**config.mk**
```make
export PLATFORM = ihp-sg13g2
export DESIGN_NAME = assoc_cache_ctrl
export DESIGN_NICKNAME = d
export VERILOG_FILES = /design/src/rtl/assoc_cache_ctrl.sv
export SDC_FILE = /design/constraint.sdc
export NUM_CORES = 1
export LEC_CHECK = 0
export ABC_AREA = 1
export BUFFER_PORTS_ARGS = -buffer_cell sg13g2_buf_4
export CORE_MARGIN = 20
export CORE_UTILIZATION = 55
export DETAILED_ROUTE_END_ITERATION = 12
export GPL_TIMING_DRIVEN = 0
export PLACE_DENSITY = 0.74
export RECOVER_POWER = 25
export SETUP_SLACK_MARGIN = 0.5
export SLEW_MARGIN = 20
export SYNTH_ARGS = -nofsm -noshare
export SYNTH_HDL_FRONTEND = slang
export SYNTH_SLANG_ARGS = --single-unit
export TNS_END_PERCENT = 100
```
**constraint.sdc**
```tcl
create_clock -name clk -period 6.7 [get_ports clk]
set_clock_uncertainty 0.05 [all_clocks]
set_input_delay 0.67 -clock clk [delete_from_list [all_inputs] [get_ports clk]]
set_output_delay 0.67 -clock clk [all_outputs]
set_load 0.02 [all_outputs]
```
**src/rtl/assoc_cache_ctrl.sv**
```systemverilog
// assoc_cache_ctrl: set-associative tag-lookup controller with LRU replacement,
// fixed-latency miss fill, deferred flush and saturating hit/miss statistics.
module assoc_cache_ctrl #(
  parameter int ADDR_W   = 32,
  parameter int OFFSET_W = 2,
  parameter int INDEX_W  = 4,
  parameter int WAYS     = 2,
  parameter int FILL_LAT = 4,
  parameter int CNT_W    = 32,
  localparam int WW      = WAYS > 1 ? $clog2(WAYS) : 1
) (
  input  logic              clk,
  input  logic              rst_n,
  input  logic              req_valid,
  output logic              req_ready,
  input  logic [ADDR_W-1:0] req_addr,
  input  logic              flush,
  output logic              resp_valid,
  output logic              resp_hit,
  output logic [WW-1:0]     resp_way,
  output logic [CNT_W-1:0]  hit_count,
  output logic [CNT_W-1:0]  miss_count
);
  localparam int SETS  = 1 << INDEX_W;
  localparam int TAG_W = ADDR_W - OFFSET_W - INDEX_W;
  typedef enum logic {IDLE, FILL} state_t;
  state_t state, state_nxt;
  logic [WAYS-1:0]    valid [SETS];
  logic [TAG_W-1:0]   tags  [SETS][WAYS];
  logic [WW-1:0]      ages  [SETS][WAYS];
  logic [INDEX_W-1:0] idx, fill_idx, acc_idx;
  logic [TAG_W-1:0]   tg, fill_tag;
  logic [7:0]         fcnt;
  logic               flush_pending, accept, install, do_flush, hit;
  logic [WW-1:0]      hit_way, victim, acc_way, old_age;
  logic               unused_offset;
  assign idx = req_addr[OFFSET_W+INDEX_W-1:OFFSET_W];
  assign tg  = req_addr[ADDR_W-1:OFFSET_W+INDEX_W];
  assign unused_offset = ^req_addr[OFFSET_W-1:0];
  // Descending scans let the lowest-numbered match / invalid way win.
  always_comb begin
    hit     = 1'b0;
    hit_way = '0;
    for (int w = WAYS - 1; w >= 0; w--)
      if (valid[idx][w] && tags[idx][w] == tg) begin
        hit     = 1'b1;
        hit_way = WW'(w);
      end
    victim = '0;
    for (int w = 0; w < WAYS; w++)
      if (ages[fill_idx][w] == WW'(WAYS - 1)) victim = WW'(w);
    for (int w = WAYS - 1; w >= 0; w--)
      if (!valid[fill_idx][w]) victim = WW'(w);
  end
  always_comb begin
    req_ready = state == IDLE && !flush && !flush_pending;
    accept    = req_valid && req_ready;
    install   = state == FILL && fcnt == 8'(FILL_LAT - 1);
    do_flush  = state == IDLE && (flush || flush_pending);
    state_nxt = install ? IDLE : (accept && !hit) ? FILL : state;
    acc_idx   = install ? fill_idx : idx;
    acc_way   = install ? victim : hit_way;
    old_age   = ages[acc_idx][acc_way];
  end
  always_ff @(posedge clk) state <= !rst_n ? IDLE : state_nxt;
  always_ff @(posedge clk) begin
    if (!rst_n) begin
      resp_valid    <= 1'b0;
      resp_hit      <= 1'b0;
      resp_way      <= '0;
      hit_count     <= '0;
      miss_count    <= '0;
      flush_pending <= 1'b0;
      fcnt          <= '0;
      fill_idx      <= '0;
      fill_tag      <= '0;
      for (int s = 0; s < SETS; s++) begin
        valid[s] <= '0;
        for (int w = 0; w < WAYS; w++) ages[s][w] <= WW'(w);
      end
    end else begin
      resp_valid <= (accept && hit) || install;
      resp_hit   <= accept && hit;
      resp_way   <= acc_way;
      fcnt       <= state == FILL ? fcnt + 8'd1 : 8'd0;
      if (accept) begin
        fill_idx <= idx;
        fill_tag <= tg;
      end
      if (state == FILL && flush) flush_pending <= 1'b1;
      else if (do_flush) flush_pending <= 1'b0;
      if (accept && hit && hit_count != '1) hit_count <= hit_count + CNT_W'(1);
      if (install && miss_count != '1) miss_count <= miss_count + CNT_W'(1);
      if (do_flush) begin
        for (int s = 0; s < SETS; s++) begin
          valid[s] <= '0;
          for (int w = 0; w < WAYS; w++) ages[s][w] <= WW'(w);
        end
      end else if ((accept && hit) || install) begin
        if (install) begin
          valid[fill_idx][victim] <= 1'b1;
          tags[fill_idx][victim]  <= fill_tag;
        end
        // Only ways more recent than the accessed one age; older ones keep their rank.
        for (int w = 0; w < WAYS; w++)
          if (WW'(w) == acc_way) ages[acc_idx][w] <= '0;
          else if (ages[acc_idx][w] < old_age) ages[acc_idx][w] <= ages[acc_idx][w] + WW'(1);
      end
    end
  end
endmodule
```
==> flow_summary.json, run 1 <==
{
  "path_class": "in2reg",
  "cp.arrival_ns": 6.00,
  "drt-initial-drc-count": 8085,
  "r2r_slack_ns": 3.11,
  "start_kind": "primary input",
  "cp.depth": 29,
  "reg2reg_to": "tags[8][42]",
  "fin_setup_tns_ns": 0,
  "diodes": 0,
  "final.min_clock_period_ns": 5.76,
  "max_stage_delay_ns": 0.55,
  "die_h_um": 452,
  "rows": 108,
  "synth.area.mux_share_pct": 0,
  "violations": "fanout limit",
  "core_mm2": 0.168,
  "worst_pin_slew_ns": 0.734,
  "mostFrequentLayoutCell": "nand2_1",
  "cts_sinks": 1007,
  "drv_fanout": 1,
  "fin_crit_sh_pct": 85.9,
  "port_buffers": 71,
  "synthXorXnorAreaFrac_pct": 0.140,
  "postCtsHoldBufs": 0,
  "avgSynthCellArea_um2": 14.9,
  "slowest_stage": "buf_1",
  "num_vias": 56200,
  "io_pins": 104,
  "reg2reg_depth": 20,
  "rsz0062_at_grt": "false",
  "syn_inst": 6266,
  "ctsHtreeMaxLevel": 5,
  "yosysTopAreaCell": "dfrbpq_1",
  "ys_types": 32,
  "wirelength_um": 393000,
  "fmaxAchievable_ghz": 0.174,
  "leakage_uw": 4.06,
  "insertion_delay_ns": 0.42,
  "cts_tree": "done",
  "drive_gt1_share_pct": 5.63,
  "die_width_um": 452,
  "seq_area_mm2": 0.0493,
  "post-dp-hpwl_um": 317000,
  "overflow": 0,
  "die-area_mm2": 0.204,
  "status": "finished with violations",
  "gp_congestion": 0.811,
  "dp_cells": 7792,
  "first_pass_iters": 5,
  "postCtsSetupBuffers": 0,
  "setup_viol": 0,
  "stdcell_count": 7970,
  "drc": 0,
  "power.density_mw_per_mm2": 134,
  "cp_data_required_time_ns": 6.94,
  "relSlewSlack_pct": 70.7,
  "synth_top_area_share_pct": 52.8,
  "synth_comb_area_leader": "simple AND/OR/NAND/NOR gates",
  "grt_start_max_net_pins": 17,
  "critPathTopFamily": "buffers and inverters",
  "synth.area.top_cells": "dfrbpq_1, nand2_1, o21ai_1",
  "cts_resized": 0,
  "syn_to_final_growth_pct": 20.4,
  "antenna_found_initial": 4,
  "cts-root-buf": "buf_16",
  "ys_warn_count": 1,
  "wl_per_cell_um": 49.3,
  "tapCellCount": 0,
  "synth-simple-area-share_pct": 26.9,
  "nFillCells": 8479,
  "min_path_cells": 1,
  "max-clock-path-buffers": 4,
  "via_per_inst": 7.06,
  "cts_buffers": 175,
  "endpoint_kind": "flip-flop",
  "synth-seq-area-share_pct": 52.8,
  "grt.total_usage_pct": 24.1,
  "initial_utilization_pct": 55.6,
  "synth_compound_area_share_pct": 12.0,
  "first_global_vias": 49000,
  "multi_input_area_mm2": 0.0364,
  "path_common_cell": "nor2_1",
  "nets": 8005,
  "critPathMaxFanout": 8,
  "path_buf_inv": 15,
  "grt_pass1_wl_um": 506000,
  "ant_nets": 0,
  "hp-start": "fcnt[0]",
  "hold_viol": 0,
  "synth-seq-cells": 1007,
  "ir_drop_uv": 9510,
  "syn-cell-area_mm2": 0.0934,
  "clk_pin_slew_ns": 0.02,
  "hold_class": "reg2reg",
  "final_cell_mix": "nand2_1, dfrbpq_1, tiehi",
  "maxSlewViolCount": 0,
  "worstHoldEndpoint": "fcnt[0]",
  "maxCapViolations": 0
}
[logic make-up after synthesis]
logic type / after synthesis
AO/OA/AOI/OAI: 1225
AND/OR/NAND/NOR: 3124
flip-flops: 1007
other: 1
buffers and inverters: 900
XOR/XNOR: 9
[cells in the mapped netlist (all sizes together)]
| master | number |
|---|---|
| a21o | 1 |
| a21oi | 202 |
| a22oi | 16 |
| and2 | 9 |
| and3 | 3 |
| buf | 548 |
| dfrbpq | 1007 |
| inv | 352 |
| nand2 | 1725 |
| nand2b | 215 |
| nand3 | 586 |
| nand3b | 112 |
| nand4 | 10 |
| nor2 | 353 |
| nor2b | 38 |
| nor3 | 72 |
| nor4 | 1 |
| o21ai | 1006 |
| tiehi | 1 |
| xnor2 | 8 |
| xor2 | 1 |
[registers in the layout, summed over array words and instances (netlist names), named ones only]
register and flops:
flush_pending 1, valid 32, miss_count 32, tags 832, resp_hit 1, hit_count 32
state 1, fill_idx 4, fill_tag 26, ages 32, fcnt 8, resp_way 1
resp_valid 1
[where the power goes]
part	internal [µW]	switching (µW)
Sequential	8150	3.42
Clock	3850	2010
Combinational	219	851
Total	12200	2860
[stage by stage]
step | utilization, % | setup slack, ns | cell area, µm² | power (µW) | hold slack [ns]
after floorplan | - | 4.09 | 101000 | 8680 | 0.196
after global placement | 60.5 | 2.65 | 102000 | 9070 | 0.210
after detailed placement | 62.4 | 0.644 | 105000 | 9200 | 0.212
after CTS | 67.2 | 1.16 | 113000 | 14900 | 0.219
after global routing | 66.9 | 1.04 | 113000 | 15200 | 0.231
final | 66.9 | 0.943 | 113000 | 15100 | 0.221
[final cells by class]
class	count	area share (%)
flip-flops and latches	1007	43.8
plain buffers	548	5.04
clock buffers	177	7.14
tie cells	1007	6.50
multi-input cells	4358	32.4
inverters	352	1.71
clock inverters	1	0.00484
repair buffers	520	3.37
[worst max path at each step]
stage | start | to | slack, ns
6_report | req_addr[4] | hit_count[9] | 0.94
4_1_cts | req_addr[4] | hit_count[9] | 1.16
3_3_place_gp | req_addr[4] | ages[4][1] | 2.65
3_5_place_dp | req_addr[4] | hit_count[9] | 0.64
2_1_floorplan | req_addr[4] | ages[4][1] | 4.09
5_1_grt | req_addr[4] | hit_count[11] | 1.04
[layer usage]
layer   vias up  track usage, %  wire [µm]  share of wire [%]
Metal5        -            3.38      22000                5.6
Metal4     1133            10.3      80700                 21
Metal3     6057            36.4     157000                 40
Metal2    25500            48.3     133000                 34
Metal1    23600               -          -                  -
(Power assumes the default switching activity.)
==> run 2, diff against run 1 <==
Settings changed: ABC_AREA 1 to unset, GPL_TIMING_DRIVEN 0 to unset.
==> flow_summary.json, run 2 <==
{
  "placed_cell_area_mm2": 0.0973,
  "die_h_um": 445,
  "overflow": 0,
  "endpoint_kind": "flip-flop",
  "synth-seq-cells": 1007,
  "syn_to_final_growth_pct": 16.0,
  "yosysTopAreaCell": "dfrbpq_1",
  "wirelength_um": 181000,
  "final_cell_mix": "mux2_1, dfrbpq_1, tiehi",
  "wl_per_cell_um": 35.6,
  "hold_viol": 0,
  "path_class": "in2reg",
  "cts_buffers": 175,
  "leakage_uw": 4.30,
  "grt.total_usage_pct": 11.7,
  "first_global_vias": 32900,
  "synth_top_area_share_pct": 54.6,
  "rows": 106,
  "relSlewSlack_pct": 53.0,
  "nets": 5103,
  "mostFrequentLayoutCell": "mux2_1",
  "via_per_inst": 6.20,
  "maxCapViolations": 0,
  "nFillCells": 7314,
  "syn_inst": 3814,
  "drc": 0,
  "grt_start_max_net_pins": 17,
  "fmaxAchievable_ghz": 0.215,
  "whs_ns": 0.231,
  "grt_pass1_wl_um": 265000,
  "initial_utilization_pct": 55.7,
  "io_pins": 104,
  "ys_warn_count": 1,
  "core_mm2": 0.162,
  "rsz0062_at_grt": "false",
  "cts-root-buf": "buf_16",
  "final_design_area_no_fill_mm2": 0.105,
  "ctsHtreeMaxLevel": 5,
  "reg2reg_depth": 9,
  "start_kind": "primary input",
  "cp.arrival_ns": 4.87,
  "postCtsSetupBuffers": 0,
  "pre_cts_ws_ns": 1.74,
  "tapCellCount": 0,
  "timing.final.ws_setup_ns": 2.05,
  "fin_setup_tns_ns": 0,
  "violations": "fanout limit",
  "post-dp-hpwl_um": 135000,
  "diodes": 0,
  "max_flop_register": "tags",
  "synth-seq-area-share_pct": 54.6,
  "first_pass_iters": 5,
  "clk_pin_slew_ns": 0.02,
  "power.density_mw_per_mm2": 137,
  "die_width_um": 445,
  "hold_class": "reg2reg",
  "ir_drop_uv": 3080,
  "critPathMaxFanout": 8,
  "gp_congestion": 0.467,
  "final.min_clock_period_ns": 4.65,
  "num_vias": 31400,
  "largest_reg_flops": 832,
  "synth.area.top_cells": "dfrbpq_1, mux2_1, mux4_1",
  "cts_resized": 0,
  "yosysMostFrequentCell": "mux2_1",
  "drive_gt1_share_pct": 4.50,
  "status": "finished with violations",
  "maxSlewViolCount": 0,
  "ant_nets": 0,
  "cts_sinks": 1007,
  "cts_tree": "done",
  "ys_dominant_reg_cell": "dfrbpq_1",
  "setup_viol": 0,
  "insertion_delay_ns": 0.41,
  "antenna_found_initial": 0,
  "stdcell_count": 5068,
  "synth_common_cells": "mux2_1, dfrbpq_1, buf_1",
  "fin_crit_sh_pct": 69.3,
  "min_path_cells": 1,
  "drv_fanout": 1,
  "postCtsHoldBufs": 0,
  "port_buffers": 101,
  "worst_pin_slew_ns": 1.18,
  "cp_data_required_time_ns": 6.93,
  "ys_types": 41,
  "dp_cells": 4890,
  "drt-initial-drc-count": 1866,
  "avgSynthCellArea_um2": 23.7,
  "die-area_mm2": 0.198,
  "syn-cell-area_mm2": 0.0904,
  "max-clock-path-buffers": 4
}
-- run 2: critical path: stages --
cell	delay (ns)
buf_1	0.16
buf_1	0.25
buf_2	0.23
buf_1	0.25
buf_1	0.32
buf_1	0.30
buf_1	0.27
mux4_1	0.19
mux2_1	0.20
a221oi_1	0.18
xor2_1	0.22
and4_1	0.18
nand3b_1	0.08
nor4_1	0.24
a21oi_2	0.16
buf_1	0.20
buf_1	0.17
buf_1	0.18
buf_1	0.17
or3_1	0.17
a21oi_1	0.07
-- run 2: layout make-up --
cell class / instances / area, µm² / area share, %
multi-input combinational: 2272 / 35700 / 34.1
timing repair buffer: 506 / 3900 / 3.72
inverter: 98 / 533 / 0.509
sequential: 1007 / 49300 / 47.1
clock buffer: 177 / 8030 / 7.66
tie: 1007 / 7310 / 6.97
clock inverter: 1 / 5.44 / 0.00519
-- run 2: path summary, 6_finish.rpt --
kind                                  start            end  slack, ns
worst max-delay path            req_addr[3]  hit_count[26]       2.05
worst min-delay path                fcnt[0]        fcnt[0]       0.23
worst max register to register        state    tags[7][14]       3.37
worst min register to register      fcnt[0]        fcnt[0]       0.23
-- run 2: cells by family after synthesis --
logic type	share of synthesized area, %
muxes	27.9
DFF	54.6
and+or+nand+nor	6.55
buffers and inverters	5.87
AOI/OAI and AO/OA	3.39
xor gates and xnor gates	1.70
other	0.00803
-- run 2: power by group --
part | switching (µW) | internal, µW | total (µW)
Clock | 1870 | 3840 | 5720
Combinational | 290 | 197 | 487
Sequential | 11.1 | 8150 | 8160
Total | 2170 | 12200 | 14400
-- run 2: metal layers --
metal / routed length (µm) / track usage [%] / vias up / part of all wire [%]
Metal1: - / - / 16000 / -
Metal2: 91200 / 27.6 / 14700 / 50
Metal3: 83100 / 19.5 / 720 / 46
Metal4: 5750 / 0.315 / 26 / 3.2
Metal5: 552 / 0.113 / - / 0.31
-- run 2: through the flow --
| step | utilization, % | power, µW |
|---|---|---|
| finish | 64.6 | 14400 |
| global route | 64.6 | 14600 |
| CTS | 64.9 | 14400 |
| floorplan | - | 8600 |
| detailed placement | 60.0 | 8690 |
| global placement | 60.0 | 8690 |
==> run 3, diff against run 2 <==
Clock period 6.7 ns to 4.4 ns, I/O delays scaled along.
==> flow_summary.json, run 3 (same netlist as run 2, synthesis figures left out) <==
{
  "status": "finished with violations",
  "violations": "fanout limit",
  "cts_sinks": 1007,
  "grt.total_usage_pct": 12.0,
  "die-area_mm2": 0.198,
  "diodes": 0,
  "grt_start_max_net_pins": 17,
  "worst_pin_slew_ns": 1.17,
  "drc": 0,
  "core_mm2": 0.162,
  "first_pass_iters": 5,
  "maxSlewViolCount": 0,
  "hp-start": "req_addr[23]",
  "grt_use_metal2_pct": 28.1,
  "start_kind": "primary input",
  "io_pins": 104,
  "antenna_found_initial": 0,
  "insertion_delay_ns": 0.41,
  "clk_pin_slew_ns": 0.03,
  "hold_viol": 0,
  "gp_congestion": 0.467,
  "overflow": 0,
  "rsz0062_at_grt": "false",
  "fin_setup_tns_ns": 0,
  "metal4_usage_pct": 0.507,
  "nets": 5143,
  "ir_drop_uv": 4030,
  "cts_buffers": 175,
  "internal-power_uw": 18600,
  "combPwrFrac_pct": 3.5,
  "via_per_inst": 6.25,
  "fmaxAchievable_ghz": 0.305,
  "p_sw_uw": 3340,
  "tapCellCount": 0,
  "placed_cell_area_mm2": 0.0978,
  "maxCapViolations": 0,
  "die_width_um": 445,
  "drv_fanout": 1,
  "drive_gt1_share_pct": 5.48,
  "wirelength_um": 186000,
  "postCtsHoldBufs": 0,
  "r2r_slack_ns": 1.23,
  "final.min_clock_period_ns": 3.28,
  "clkPwrFrac_pct": 39.8,
  "cts-root-buf": "buf_16",
  "grt_util_metal3_pct": 20.2,
  "fin_util_pct": 64.9,
  "grt_pass1_wl_um": 270000,
  "critPathMaxFanout": 8,
  "post-dp-hpwl_um": 137000,
  "postCtsSetupBuffers": 0,
  "first_global_vias": 32900,
  "port_buffers": 101,
  "leakage_uw": 4.28,
  "reg2reg_from": "state",
  "syn_to_final_growth_pct": 16.5,
  "mostFrequentLayoutCell": "mux2_1",
  "worstSetupStartpoint": "req_addr[2]",
  "hold_class": "in2reg",
  "whs_ns": 0.201,
  "pre_cts_ws_ns": 0.651,
  "final_cell_mix": "mux2_1, dfrbpq_1, tiehi",
  "setup_viol": 0,
  "max-clock-path-buffers": 4,
  "final_design_area_no_fill_mm2": 0.105,
  "die_h_um": 445,
  "cts_resized": 0,
  "num_vias": 31900,
  "max_flop_register": "tags",
  "drt-initial-drc-count": 1900,
  "endpoint_kind": "flip-flop",
  "power.density_mw_per_mm2": 208,
  "rows": 106,
  "top_usage_layer": "Metal2",
  "seq_power_share_pct": 56.7,
  "p_sw_share_pct": 15.2,
  "cts_tree": "done",
  "cp_data_required_time_ns": 4.63,
  "timing.final.ws_setup_ns": 1.12,
  "fin_crit_sh_pct": 74.5,
  "wl_per_cell_um": 36.4,
  "cp.arrival_ns": 3.50,
  "nFillCells": 7296,
  "relSlewSlack_pct": 53.3,
  "ctsHtreeMaxLevel": 5,
  "path_class": "in2reg",
  "initial_utilization_pct": 55.7,
  "largest_reg_flops": 832,
  "ant_nets": 0
}
run 3: changes by cell type in the layout (fill, tap and decap cells not counted), sizes merged:
| cell | previous run | this run |
|---|---|---|
| buf | 683 | 723 |
run 3: final timing paths:
check | endpoint | cells past startpoint
worst max-delay path | hit_count[24] | 15
worst min-delay path | fill_tag[17] | 3
worst max register to register | tags[7][0] | 10
worst min register to register | fcnt[0] | 1
run 3: metrics by stage:
step | instances | power [µW]
after global placement | 4930 | 13200
after CTS | 5108 | 21900
final | 5108 | 21900
after global routing | 5108 | 22300
after floorplan | 4820 | 13100
after detailed placement | 4930 | 13300
run 3: final cells by class:
| class | count | area (µm²) | area share [%] |
|---|---|---|---|
| sequential | 1007 | 49300 | 46.9 |
| timing repair buffer | 546 | 4350 | 4.13 |
| clock buffer | 177 | 8030 | 7.63 |
| clock inverter | 1 | 5.44 | 0.00517 |
| tie | 1007 | 7310 | 6.94 |
| multi-input combinational | 2272 | 35700 | 33.9 |
| inverter | 98 | 553 | 0.526 |
run 3: worst max-delay path, cell delays in order:
cell and delay (ns):
buf_4 0.13, buf_2 0.20, buf_1 0.29, buf_1 0.35, mux4_1 0.21, mux2_1 0.15
xnor2_1 0.15, nor4_1 0.22, nor2_1 0.10, nor4_2 0.40, a21oi_2 0.22, buf_1 0.19
buf_1 0.16, or3_1 0.17, a21oi_1 0.08
run 3: power groups by stage:
stage | logic (µW) | clock network, µW | registers (µW)
after floorplan | 590 | 0 | 12500
after global placement | 730 | 0 | 12500
after detailed placement | 734 | 0 | 12500
final | 758 | 8730 | 12400
after CTS | 737 | 8730 | 12400
after global routing | 815 | 9080 | 12400
run 3: metal layers:
| layer | vias up | routed length (µm) |
|---|---|---|
| Metal5 | - | 108 |
| Metal4 | 16 | 6570 |
| Metal3 | 783 | 86100 |
| Metal2 | 15100 | 93100 |
| Metal1 | 16000 | - |
